`src/rtl/coin_acceptor.sv`:
```
// coin_acceptor: front end between two raw coin sensors and the vending FSM.
// Each sensor is synchronized, debounced and turned into a single registered
// accept pulse (five_in / ten_in) or a reject pulse (coin_reject).
// After a coin is released, a lockout interval ignores the sensors.
//
// Optional feature: define COIN_TOTAL_EN to add the clear_total input and a
// saturating 8-bit running total, coin_total, of accepted value.
module coin_acceptor #(
  parameter int DEBOUNCE_CYCLES = 4,
  parameter int LOCKOUT_CYCLES  = 8
) (
  input  logic       clock,
  input  logic       reset,
  input  logic       coin5_raw,
  input  logic       coin10_raw,
  input  logic       enable,
`ifdef COIN_TOTAL_EN
  input  logic       clear_total,
  output logic [7:0] coin_total,
`endif
  output logic       five_in,
  output logic       ten_in,
  output logic       coin_reject,
  output logic       busy
);

  typedef enum logic [1:0] {
    S_IDLE         = 2'd0,
    S_DEBOUNCE     = 2'd1,
    S_WAIT_RELEASE = 2'd2,
    S_LOCKOUT      = 2'd3
  } state_t;

  // The IDLE sample counts as the first one, so acceptance happens when the
  // count already holds DEBOUNCE_CYCLES-1 and one more good sample arrives.
  localparam logic [7:0] DB_LAST = 8'(DEBOUNCE_CYCLES - 1);
  localparam logic [7:0] LK_INIT = 8'(LOCKOUT_CYCLES);

  logic   r_s5_meta;
  logic   r_s5;
  logic   r_s10_meta;
  logic   r_s10;

  state_t r_state;
  logic [7:0] r_cnt;
  logic   r_is10;
  logic   r_five;
  logic   r_ten;
  logic   r_reject;
  logic   r_busy;

  logic   w_coin_hi;
  logic   w_other_hi;

  // Two-flop synchronizers on both raw sensors; only the second flop is used.
  always_ff @(posedge clock or posedge reset) begin
    if (reset) begin
      r_s5_meta  <= 1'b0;
      r_s5       <= 1'b0;
      r_s10_meta <= 1'b0;
      r_s10      <= 1'b0;
    end else begin
      r_s5_meta  <= coin5_raw;
      r_s5       <= r_s5_meta;
      r_s10_meta <= coin10_raw;
      r_s10      <= r_s10_meta;
    end
  end

  // Select the latched coin's sensor and the opposite sensor for debouncing.
  always_comb begin
    w_coin_hi  = r_is10 ? r_s10 : r_s5;
    w_other_hi = r_is10 ? r_s5  : r_s10;
  end

  // Main FSM: one shared counter serves both debounce and lockout timing.
  always_ff @(posedge clock or posedge reset) begin
    if (reset) begin
      r_state  <= S_IDLE;
      r_cnt    <= 8'd0;
      r_is10   <= 1'b0;
      r_five   <= 1'b0;
      r_ten    <= 1'b0;
      r_reject <= 1'b0;
      r_busy   <= 1'b0;
    end else begin
      r_five   <= 1'b0;
      r_ten    <= 1'b0;
      r_reject <= 1'b0;
      case (r_state)
        S_IDLE: begin
          if (r_s5 ^ r_s10) begin
            r_is10  <= r_s10;
            r_cnt   <= 8'd1;
            r_state <= S_DEBOUNCE;
            r_busy  <= 1'b1;
          end else if (r_s5 && r_s10) begin
            r_reject <= 1'b1;
            r_state  <= S_WAIT_RELEASE;
            r_busy   <= 1'b1;
          end
        end
        S_DEBOUNCE: begin
          if (w_coin_hi && !w_other_hi) begin
            if (r_cnt == DB_LAST) begin
              // enable matters only here, at the acceptance point
              if (enable) begin
                r_five <= ~r_is10;
                r_ten  <= r_is10;
              end else begin
                r_reject <= 1'b1;
              end
              r_cnt   <= 8'd0;
              r_state <= S_WAIT_RELEASE;
            end else begin
              r_cnt <= r_cnt + 8'd1;
            end
          end else begin
            // glitch or second coin during debounce: drop it silently
            r_cnt   <= 8'd0;
            r_state <= S_IDLE;
            r_busy  <= 1'b0;
          end
        end
        S_WAIT_RELEASE: begin
          if (!r_s5 && !r_s10) begin
            r_cnt   <= LK_INIT;
            r_state <= S_LOCKOUT;
          end
        end
        S_LOCKOUT: begin
          r_cnt <= r_cnt - 8'd1;
          if (r_cnt <= 8'd1) begin
            r_cnt   <= 8'd0;
            r_state <= S_IDLE;
            r_busy  <= 1'b0;
          end
        end
        default: begin
          r_cnt   <= 8'd0;
          r_state <= S_IDLE;
          r_busy  <= 1'b0;
        end
      endcase
    end
  end

  assign five_in     = r_five;
  assign ten_in      = r_ten;
  assign coin_reject = r_reject;
  assign busy        = r_busy;

`ifdef COIN_TOTAL_EN
  logic [7:0] r_total;

  function automatic logic [7:0] sat_add8(input logic [7:0] a, input logic [7:0] b);
    logic [8:0] sum;
    sum = {1'b0, a} + {1'b0, b};
    return sum[8] ? 8'hFF : sum[7:0];
  endfunction

  // Running total of accepted value; clear wins over a coincident add.
  always_ff @(posedge clock or posedge reset) begin
    if (reset) begin
      r_total <= 8'd0;
    end else if (clear_total) begin
      r_total <= 8'd0;
    end else if (r_five) begin
      r_total <= sat_add8(r_total, 8'd5);
    end else if (r_ten) begin
      r_total <= sat_add8(r_total, 8'd10);
    end
  end

  assign coin_total = r_total;
`endif

endmodule

```
`config.mk`:
```
export PLATFORM = asap7
export DESIGN_NAME = coin_acceptor
export DESIGN_NICKNAME = d
export VERILOG_FILES = /design/src/rtl/coin_acceptor.sv
export SDC_FILE = /design/constraint.sdc
export NUM_CORES = 1
export LEC_CHECK = 0
export ABC_AREA = 1
export ABC_CLOCK_PERIOD_IN_PS = 340
export BUFFER_PORTS_ARGS = -buffer_cell BUFx2_ASAP7_75t_R
export CORE_MARGIN = 3
export CORE_UTILIZATION = 60
export CORNER = TC
export DETAILED_ROUTE_END_ITERATION = 8
export PLACE_DENSITY = 0.91
export SYNTH_ARGS = -nofsm -noshare
export SYNTH_HDL_FRONTEND = slang
export SYNTH_SLANG_ARGS = --single-unit
```
`constraint.sdc`:
```
# times in ps, capacitances in fF
create_clock -name clock -period 340 [get_ports clock]
set_input_delay 51 -clock clock [delete_from_list [all_inputs] [get_ports clock]]
set_output_delay 51 -clock clock [all_outputs]
set_load 0.5 [all_outputs]
```
==> metrics.txt, run 1 <==
share of cells above drive strength 1 19.49%; CP Launch Point r_state[0]$_DFFE_PP0P_; largest net degree at the start of global routing 20; vias per inst 5.843; core area 31.49 um^2; post-synthesis cell count 164; Post-synth top flop DFFASRHQNx1; Nets 201; Power Density 17670 mW/mm^2; startpoint types flop; Die Y-Extent 11.90 um; setup repair bufs after CTS 0; Achievable Freq 3478 MHz; PortBufs 8; VDD IR max 11.16 mV; Crit path max-delay family flip-flops; Setup WS post-layout 52.48 ps; Pint 0.2088 mW; diode count 0; post-synth top area share 34.52%; Post-Place Setup Slack 55.68 ps; Post-Route WL 342 um; Non-Filler Instances 235; Hold Violations, Final 0; asr flop ratio synth 100.0%; Synth Warn # 1; Final Cycle Share 84.56%; total net switching power 0.2101 mW; initial DRC count 3; status finished, final reports clean; commonest cells in the netlist INVx1, NAND2x1, NOR2x1; top post-synthesis cells by area DFFASRHQNx1, NAND2x1, AOI21x1; sequential power share 25.6%; CTS Sinks 19; number of global-route vias before repair 1304; Inst Count DP 229; clock root buffer BUFx2; combinational power share 64.4%; H-tree levels 1; drt pass-1 iters 2; Lkg Pwr 14.75 nW; CP endpoint kind flop; Min Clock Period, post-route 287.5 ps; wire per inst 1.455 um; CP Buf/Inv Count 2; Synth area leader DFFASRHQNx1; row count 20; Max Slew Vio Count 0; dpl hpwl 293.2 um; Slew @ Worst Pin 158.3 ps; most frequent cell after synthesis INVx1; first-pass GRT wire length 585 um; synthesized area 20.86 um^2; library cells used by synthesis 22; Setup Skew 3.561 ps; Max Cap Viol 0; Max stage delay on crit path 81 ps; die area 141.5 um^2; Area Overhead vs Synth 13.63%; Seq cells post-synth 19; CTS tree built; antenna viol nets, final 0; IO Count 9; CTS buffer count 3; DRC viols 0; Max Buffers Root-to-Sink 2; Crit-path slowest cell DFFASRHQNx1; clock-pin slew on the worst setup and hold paths 33 ps; HP Class input port to flop; RSZ-0062 raised after global routing no; worst path cell trace INVx1 > NAND2x1 > AOI21x1 > NOR2x2 > INVx1 > NOR2x1 > AOI21x1; Hold Path Origin coin5_raw; crit path max fanout 7; Worst Path Required 373 ps; Die Width 11.90 um; WS Path Type flop to flop; CP Data Arrival Time 320 ps; sw frac 50.16%; synthesized area per cell 0.1272 um^2; post-synthesis sequential area ratio 34.52%; Clk pwr share 10.0%; worst skew pair latency 46 ps; setup tns final 0 ps; Rel. slew slack 50.54%; Placer Congestion 0.4807; gr ovfl total 0; reg-to-reg startpoint r_state[0]$_DFFE_PP0P_; Final setup viols 0; Starting Density 66.25%; total track usage 3.169%; via count 1373
-- stage by stage --
step	cell area, um^2	hold slack (ps)	power (mW)	utilization [%]
finish	23.71	16.33	0.4189	75.28
global route	23.71	12.25	0.4365	75.28
CTS	23.71	15.43	0.4203	75.28
detailed placement	23.14	47.72	0.3778	73.47
global placement	23.14	46.97	0.3714	73.47
floorplan	21.65	40.62	0.3561	-
-- flip-flops by register name, summed over array words and instances (netlist names) --
name,flops
r_cnt,8
ten_in,1
r_state,2
r_s5,1
r_is10,1
busy,1
coin_reject,1
r_s10,1
r_s5_meta,1
r_s10_meta,1
five_in,1
-- timing repair --
item	4_1_cts	5_1_grt
endpoints found under the hold margin	2	0
hold buffers	2	0
gates resized for setup	0	0
-- power groups by stage --
| stage | combinational [mW] | sequential (mW) | clock, mW |
|---|---|---|---|
| after CTS | 0.270 | 0.107 | 0.0428 |
| after detailed placement | 0.269 | 0.109 | 0 |
| after global routing | 0.282 | 0.109 | 0.0455 |
| after global placement | 0.263 | 0.108 | 0 |
| after floorplan | 0.255 | 0.101 | 0 |
| final | 0.270 | 0.107 | 0.0420 |
-- layout by cell type, fill, tap and decap left out --
cell | Yosys | layout
NOR2x2 | 3 | 3
TIEHIx1 | 1 | 19
XNOR2x2 | 1 | 1
DFFASRHQNx1 | 19 | 19
OA21x2 | 2 | 2
BUFx10 | 0 | 1
AO21x1 | 4 | 4
NAND3x1 | 7 | 7
OR3x1 | 1 | 1
OR4x1 | 1 | 1
AOI22x1 | 1 | 1
AOI21x1 | 17 | 17
AO32x1 | 1 | 1
NAND2x2 | 3 | 3
INVx1 | 29 | 29
NAND2x1 | 27 | 27
OAI21x1 | 9 | 9
XOR2x2 | 4 | 4
BUFx2 | 0 | 13
AND2x2 | 8 | 8
BUFx3 | 1 | 3
AND3x1 | 2 | 2
NOR2x1 | 20 | 20
-- cell type report --
class	instances	area [um^2]
Sequential cell	19	7.203
Tie cell	19	0.8311
Timing Repair Buffer	13	0.9914
Multi-Input combinational cell	111	11.82
Clock buffer	4	0.4228
Inverter	29	1.268
Fill cell	162	7.786
Tap cell	40	1.166
-- path summary, 6_finish.rpt --
check	endpoint	slack [ps]	depth (start not counted)
max reg2reg	r_state[1]$_DFFE_PP0P_	52	7
min	r_s5_meta$_DFF_PP0_	16	2
min reg2reg	r_s5$_DFF_PP0_	46	1
max	r_state[1]$_DFFE_PP0P_	52	7
min in group asynchronous	ten_in$_DFF_PP0_	37	2
max in group asynchronous	r_cnt[6]$_DFFE_PP0P_	272	2
-- routing by layer --
layer	vias to the layer above	wire, um	global-route usage (%)	part of all wire (%)
M7	-	0	0	0
M6	0	0	0	0
M5	0	10	1.020	2.9
M4	7	31	1.206	9.1
M3	61	178	6.461	52
M2	756	122	6.680	36
M1	549	-	-	-
-- logic make-up (layout without fill, tap and decap cells) --
kind of cell | after synthesis | count (layout) | share of synthesized area (%)
xor gates and xnor gates | 5 | 5 | 3.843
buffers and inverters | 33 | 46 | 8.595
DFF | 19 | 19 | 34.52
and+or+nand+nor | 72 | 72 | 34.38
other | 1 | 19 | 0.2096
AOI/OAI and AO/OA | 34 | 34 | 18.45
(Power assumes the default switching activity.)
==> run 2, diff against run 1 <==
--- a/config.mk
+++ b/config.mk
@@ -6,7 +6,7 @@
 export NUM_CORES = 1
 export LEC_CHECK = 0
 export ABC_AREA = 1
-export ABC_CLOCK_PERIOD_IN_PS = 340
+export ABC_CLOCK_PERIOD_IN_PS = 280
 export BUFFER_PORTS_ARGS = -buffer_cell BUFx2_ASAP7_75t_R
 export CORE_MARGIN = 3
 export CORE_UTILIZATION = 60
==> constraint.sdc (replaced) <==
# times in ps, capacitances in fF
create_clock -name clock -period 280 [get_ports clock]
set_input_delay 42 -clock clock [delete_from_list [all_inputs] [get_ports clock]]
set_output_delay 42 -clock clock [all_outputs]
set_load 0.5 [all_outputs]
==> run 2 against run 1 <==
Clock power is 4% lower. Sequential share of layout area shrank 0.84 points. Routed wire length grew 3.5%. Global-route usage is essentially flat. Hold slack worse by 12 ps. Sequential power rose by 13%. Largest cell class unchanged.
==> metrics.txt, run 2 (synthesized netlist as in run 1, its figures left out) <==
CTS tree built; Area Overhead vs Synth 16.84%; clock root buffer BUFx2; CP endpoint kind flop; commonest non-fill, non-tap cell in the layout INVx1; Most flops, register r_cnt; PortBufs 8 (unchanged); crit path max fanout 9 (+2); CTS buffer count 3 (unchanged); share of cells above drive strength 1 23.04% (+3.6 points); Core Util, Final 77.41% (+2.1 points); post-cts sizing count 0 (unchanged); status finished, final reports clean; Setup WS post-layout 10.68 ps (-41.81 ps); clock-pin slew on the worst setup and hold paths 38 ps (+5 ps); largest registers r_cnt: 8 flops, r_state: 2 flops; DRC viols 0 (unchanged); drt pass-1 iters 2 (unchanged); first-pass GRT wire length 583 um (-0.34%); antenna viol nets, final 0 (unchanged); Max Cap Viol 0 (unchanged); setup tns final 0 ps (unchanged); Post-Place Setup Slack 15.21 ps (-40.46 ps); Max Slew Vio Count 0 (unchanged); most frequent cells in the layout INVx1, NAND2x1, NOR2x1; CTS Sinks 19 (unchanged); Achievable Freq 3713 MHz (+6.8%); total power 0.5277 mW (+26%); hold slack 4.294 ps (-12.04 ps); die area 141.5 um^2 (unchanged); Hold Violations, Final 0 (unchanged); dpl hpwl 286.2 um (-2.4%); Nets 210 (+4.5%); vias per inst 5.799 (-0.74%); number of flip-flops in the largest register 8 (unchanged); IO Count 9 (unchanged); Final Cell Area 24.38 um^2 (+2.8%); via count 1415 (+3.1%); Placer Congestion 0.4872 (+1.4%); Post-Route WL 354 um (+3.5%); Power Density 21640 mW/mm^2 (+22%); CP Data Arrival Time 302 ps (-19 ps); Non-Filler Instances 244 (+3.8%); Worst Path Required 312 ps (-60 ps); Slew @ Worst Pin 157.4 ps (-0.9058 ps); Setup Skew 4.849 ps (+1.287 ps); Placed Area 23.58 um^2 (+1.9%); Starting Density 66.25% (unchanged); initial DRC count 7 (+4); Min Clock Period, post-route 269.3 ps (-18.19 ps); Final Cycle Share 96.19% (+12 points); number of global-route vias before repair 1359 (+4.2%); HP Class input port to flop; Final setup viols 0 (unchanged); VDD IR max 13.52 mV (+21%); Rel. slew slack 50.82% (+0.28 points); startpoint types flop; Inst Count DP 234 (+2.2%); core area 31.49 um^2 (unchanged); worst skew pair latency 48 ps (+2 ps); path depth of the worst reg2reg path 7 (unchanged); Die Y-Extent 11.90 um (unchanged); Reg2Reg Setup Slack 11 ps (-42 ps); gr ovfl total 0 (unchanged); cell depth of the worst hold path 2 (unchanged); wire per inst 1.451 um (-0.31%); Max stage delay on crit path 74 ps (-8 ps); WS Path Type flop to flop; Max Buffers Root-to-Sink 2 (unchanged); total track usage 3.125% (-0.044 points); H-tree levels 1 (unchanged); largest net degree at the start of global routing 20 (unchanged); worst path cell trace INVx1 > NAND2x1 > INVx1 > NAND2x1 > NAND2x2 > BUFx3 > AOI22x1; row count 20 (unchanged); diode count 0 (unchanged); Crit-path slowest cell DFFASRHQNx1; Die Width 11.90 um (unchanged); Lkg Pwr 15.55 nW (+5.4%)
## run 2: cell count changes in the layout (fill, tap and decap cells not counted), sizes merged
| cell | change |
|---|---|
| INV | +1 |
| BUF | +8 |
## run 2: final timing paths
path,startpoint,endpoint
setup reg to reg,r_state[1]$_DFFE_PP0P_,r_cnt[0]$_DFFE_PP0P_
hold reg to reg,r_s5_meta$_DFF_PP0_,r_s5$_DFF_PP0_
min in group asynchronous,reset,r_is10$_DFFE_PP0P_
setup / recovery,r_state[1]$_DFFE_PP0P_,r_cnt[0]$_DFFE_PP0P_
max in group asynchronous,reset,r_cnt[1]$_DFFE_PP0P_
hold / removal,coin10_raw,r_s10_meta$_DFF_PP0_
## run 2: where the power goes
| group | switching, mW | internal [mW] | total, mW |
|---|---|---|---|
| registers | 0.0202 | 0.101 | 0.121 |
| clock network | 0.0275 | 0.0129 | 0.0404 |
| logic | 0.217 | 0.150 | 0.366 |
## run 2: layout make-up
cell class	count	area, um^2
Fill cell	153	7.115
Sequential cell	19	7.203
Inverter	29	1.268
Clock buffer	3	0.2187
Multi-Input combinational cell	111	11.82
Clock inverter	1	0.08748
Tie cell	19	0.8311
Tap cell	40	1.166
Timing Repair Buffer	22	1.779
## run 2: timing repair
action / 4_1_cts / 5_1_grt
setup endpoints to repair: 0 / 3
setup buffers: 0 / 4
hold buffers: 2 / 0
hold endpoints to repair: 2 / 0
## run 2: critical path, delay by kind of cell (launching register included)
kind	cells	cell delay, ps
AO/OA/AOI/OAI	1	14
buffers and inverters	3	75
flip-flops	1	74
AND/OR/NAND/NOR	3	90
## run 2: metal layers
layer | GRT usage [%] | vias to the layer above | wire [um] | share of wire (%)
M7 | 0 | - | 0 | 0
M6 | 0 | 0 | 0 | 0
M5 | 1.194 | 0 | 14 | 4.0
M4 | 1.177 | 9 | 33 | 9.3
M3 | 6.549 | 69 | 181 | 51
M2 | 6.238 | 770 | 124 | 35
M1 | - | 567 | - | -
==> run 3, diff against run 2 <==
--- a/config.mk
+++ b/config.mk
@@ -5,7 +5,6 @@
 export SDC_FILE = /design/constraint.sdc
 export NUM_CORES = 1
 export LEC_CHECK = 0
-export ABC_AREA = 1
 export ABC_CLOCK_PERIOD_IN_PS = 280
 export BUFFER_PORTS_ARGS = -buffer_cell BUFx2_ASAP7_75t_R
 export CORE_MARGIN = 3
==> run 3 against run 2 <==
Global-route usage up 0.33 points. Hold slack better by 0.64 ps. Routed wire length up 12%. Sequential share of layout area increased by 2.4 points. Maximum frequency down 2.0%. Critical path depth shrank 2. Sequential cell count unchanged. Total power decreased by 15%. Synthesized cell count decreased by 11%. Critical path type unchanged. Largest cell class unchanged.
==> metrics.txt, run 3 <==
status finished, final reports clean; clock-pin slew on the worst setup and hold paths 37 ps (about the same); sw frac 44.37% (-5.7 points); CP Data Arrival Time 306 ps (+4 ps); share of cells above drive strength 1 30.81% (+7.8 points); Core Util, Final 74.42% (-3.0 points); Final Cell Area 22.57 um^2 (-7.4%); Filler Cells Inserted 154 (+0.65%); worst path cell trace INVx1 > AND3x2 > OA21x2 > AO221x1 > AO221x1; Nets 191 (-9.0%); CP most frequent cell AO221x1; M4 WL 51 um (+55%); Setup Skew 4.474 ps (-0.3746 ps); M3 wire length 215 um (+19%); post-synthesis cell count 146 (-11%); wire per inst 1.769 um (+22%); WL M2 122 um (-1.6%); worst skew pair latency 48 ps (about the same); CTS buffer count 3 (unchanged); HP Class input port to flop; row count 20 (unchanged); Crit-path slowest cell DFFASRHQNx1; WS Path Type flop to flop; Hold Violations, Final 0 (unchanged); Max stage delay on crit path 77 ps (+4 ps); startpoint types flop; PortBufs 8 (unchanged); Inst Count DP 215 (-8.1%); Final setup viols 0 (unchanged); total net switching power 0.1981 mW (-25%); clock root buffer BUFx2; Worst Path Required 311 ps (-2 ps); sequential power share 26.2% (+3.3 points); Post-Route WL 398 um (+12%); via count 1574 (+11%); Clk pwr share 9.1% (+1.4 points); Pint 0.2484 mW (-5.7%); number of global-route vias before repair 1401 (+3.1%); RSZ-0062 raised after global routing no; post-synthesis sequential area ratio 37.68% (+3.2 points); most frequent cell after synthesis INVx1; CP Buf/Inv Count 1 (-2); vias per inst 6.996 (+21%); Slew @ Worst Pin 158.6 ps (+1.276 ps); Die Y-Extent 11.64 um (-2.1%); total track usage 3.458% (+0.33 points); Max Buffers Root-to-Sink 2 (unchanged); dpl hpwl 287 um (+0.28%); Non-Filler Instances 225 (-7.8%); Synth Warn # 1 (unchanged); Post-synth top flop DFFASRHQNx1; most frequent cells in the layout INVx1, DFFASRHQNx1, TIEHIx1; number of flip-flops in the largest register 8 (unchanged); largest net degree at the start of global routing 20 (unchanged); die area 135.6 um^2 (-4.2%); library cells used by synthesis 33 (+50%); commonest cells in the netlist INVx1, DFFASRHQNx1, NAND2x1, OR3x1, AND2x2; VDD IR max 11.70 mV (-13%); antenna viol nets, final 0 (unchanged); IO Count 9 (unchanged); Die Width 11.64 um (-2.1%); Max Cap Viol 0 (unchanged); M2 Use GR 6.963% (+0.73 points); Area Overhead vs Synth 18.08%; initial DRC count 69 (+62); drt pass-1 iters 4 (+2); largest registers r_cnt: 8 flops, r_state: 2 flops; DRC viols 0 (unchanged); GRT busiest layer M3; Max Slew Vio Count 0 (unchanged); top post-synthesis cells by area DFFASRHQNx1, INVx1, AO221x1; crit path max fanout 18 (+9); commonest non-fill, non-tap cell in the layout INVx1; post-synth top area share 37.68% (+3.2 points); core area 30.33 um^2 (-3.7%); asr flop ratio synth 100.0% (unchanged); Achievable Freq 3638 MHz (-2.0%); CTS Sinks 19 (unchanged); Placed Area 21.71 um^2 (-7.9%); Synth area leader DFFASRHQNx1; combinational power share 64.7% (-4.7 points); Rel. slew slack 50.43% (-0.40 points); first-pass GRT wire length 638 um (+9.4%); H-tree levels 1 (unchanged); Final Cycle Share 98.18% (+2.0 points); Crit path max-delay family compound AO/OA/AOI/OAI gates; synthesized area per cell 0.1309 um^2 (+2.9%); setup tns final 0 ps (unchanged); M4 Usage GRT 1.228% (+0.052 points); Most flops, register r_cnt; Seq cells post-synth 19 (unchanged); M3 usage 7.634% (+1.1 points); Lkg Pwr 15.72 nW (+1.1%); gr ovfl total 0 (unchanged); Min Clock Period, post-route 274.9 ps (+5.577 ps); Starting Density 63.03% (-3.2 points); synthesized area 19.11 um^2 (-8.4%); Power Density 19780 mW/mm^2 (-8.6%); CP endpoint kind flop; CTS tree built; Placer Congestion 0.4846 (-0.53%); diode count 0 (unchanged)
## run 3: layout make-up
type | instances | area (um^2) | area share (%)
multi-input combinational | 90 | 9.652 | 42.76
sequential | 19 | 7.203 | 31.91
timing repair buffer | 28 | 2.304 | 10.21
tap | 40 | 1.166 | 5.168
inverter | 25 | 1.108 | 4.910
tie | 19 | 0.8311 | 3.682
clock buffer | 3 | 0.2187 | 0.9690
clock inverter | 1 | 0.08748 | 0.3876
## run 3: cells by family after synthesis
kind of cell           after synthesis  synth area share, %
buffers and inverters               36                11.90
AND/OR/NAND/NOR                     49                23.87
other                                1               0.2288
flip-flops                          19                37.68
XOR/XNOR                             1               0.8391
AO/OA/AOI/OAI                       40                25.48
## run 3: metrics by stage
step	hold WS (ps)	total power [mW]	setup WS [ps]
floorplan	31.62	0.3577	12.12
global placement	47.35	0.3881	11.23
detailed placement	47.67	0.3959	2.112
CTS	4.289	0.4363	4.845
global route	3.078	0.4604	2.622
finish	4.936	0.4465	5.099
## run 3: power groups by stage
| stage | Sequential [mW] | Clock, mW | Combinational [mW] |
|---|---|---|---|
| 5_1_grt | 0.119 | 0.0425 | 0.299 |
| 3_3_place_gp | 0.119 | 0 | 0.270 |
| 4_1_cts | 0.117 | 0.0406 | 0.279 |
| 6_report | 0.117 | 0.0406 | 0.289 |
| 3_5_place_dp | 0.119 | 0 | 0.277 |
| 2_1_floorplan | 0.117 | 0 | 0.241 |
## run 3: repair_timing
action,CTS,global route
hold buffers,2,0
resized for setup,0,1
setup buffers,1,3
pin swaps,0,0
endpoints found under the setup margin,2,2
hold endpoints to repair,2,0
## run 3: final timing paths
check / cells past startpoint / slack [ps] / end / from
hold / removal: 2 / 5 / r_s10_meta$_DFF_PP0_ / coin10_raw
min in group asynchronous: 2 / 26 / coin_reject$_DFF_PP0_ / reset
setup reg to reg: 5 / 5 / r_cnt[3]$_DFFE_PP0P_ / r_is10$_DFFE_PP0P_
hold reg to reg: 1 / 47 / r_s10$_DFF_PP0_ / r_s10_meta$_DFF_PP0_
setup / recovery: 5 / 5 / r_cnt[3]$_DFFE_PP0P_ / r_is10$_DFFE_PP0P_
max in group asynchronous: 2 / 223 / r_cnt[2]$_DFFE_PP0P_ / reset
## run 3: layer usage
metal | part of all wire, % | vias up
M1 | - | 569
M2 | 31 | 869
M3 | 54 | 125
M4 | 13 | 11
M5 | 2.0 | 0
M6 | 0 | 0
M7 | 0 | -
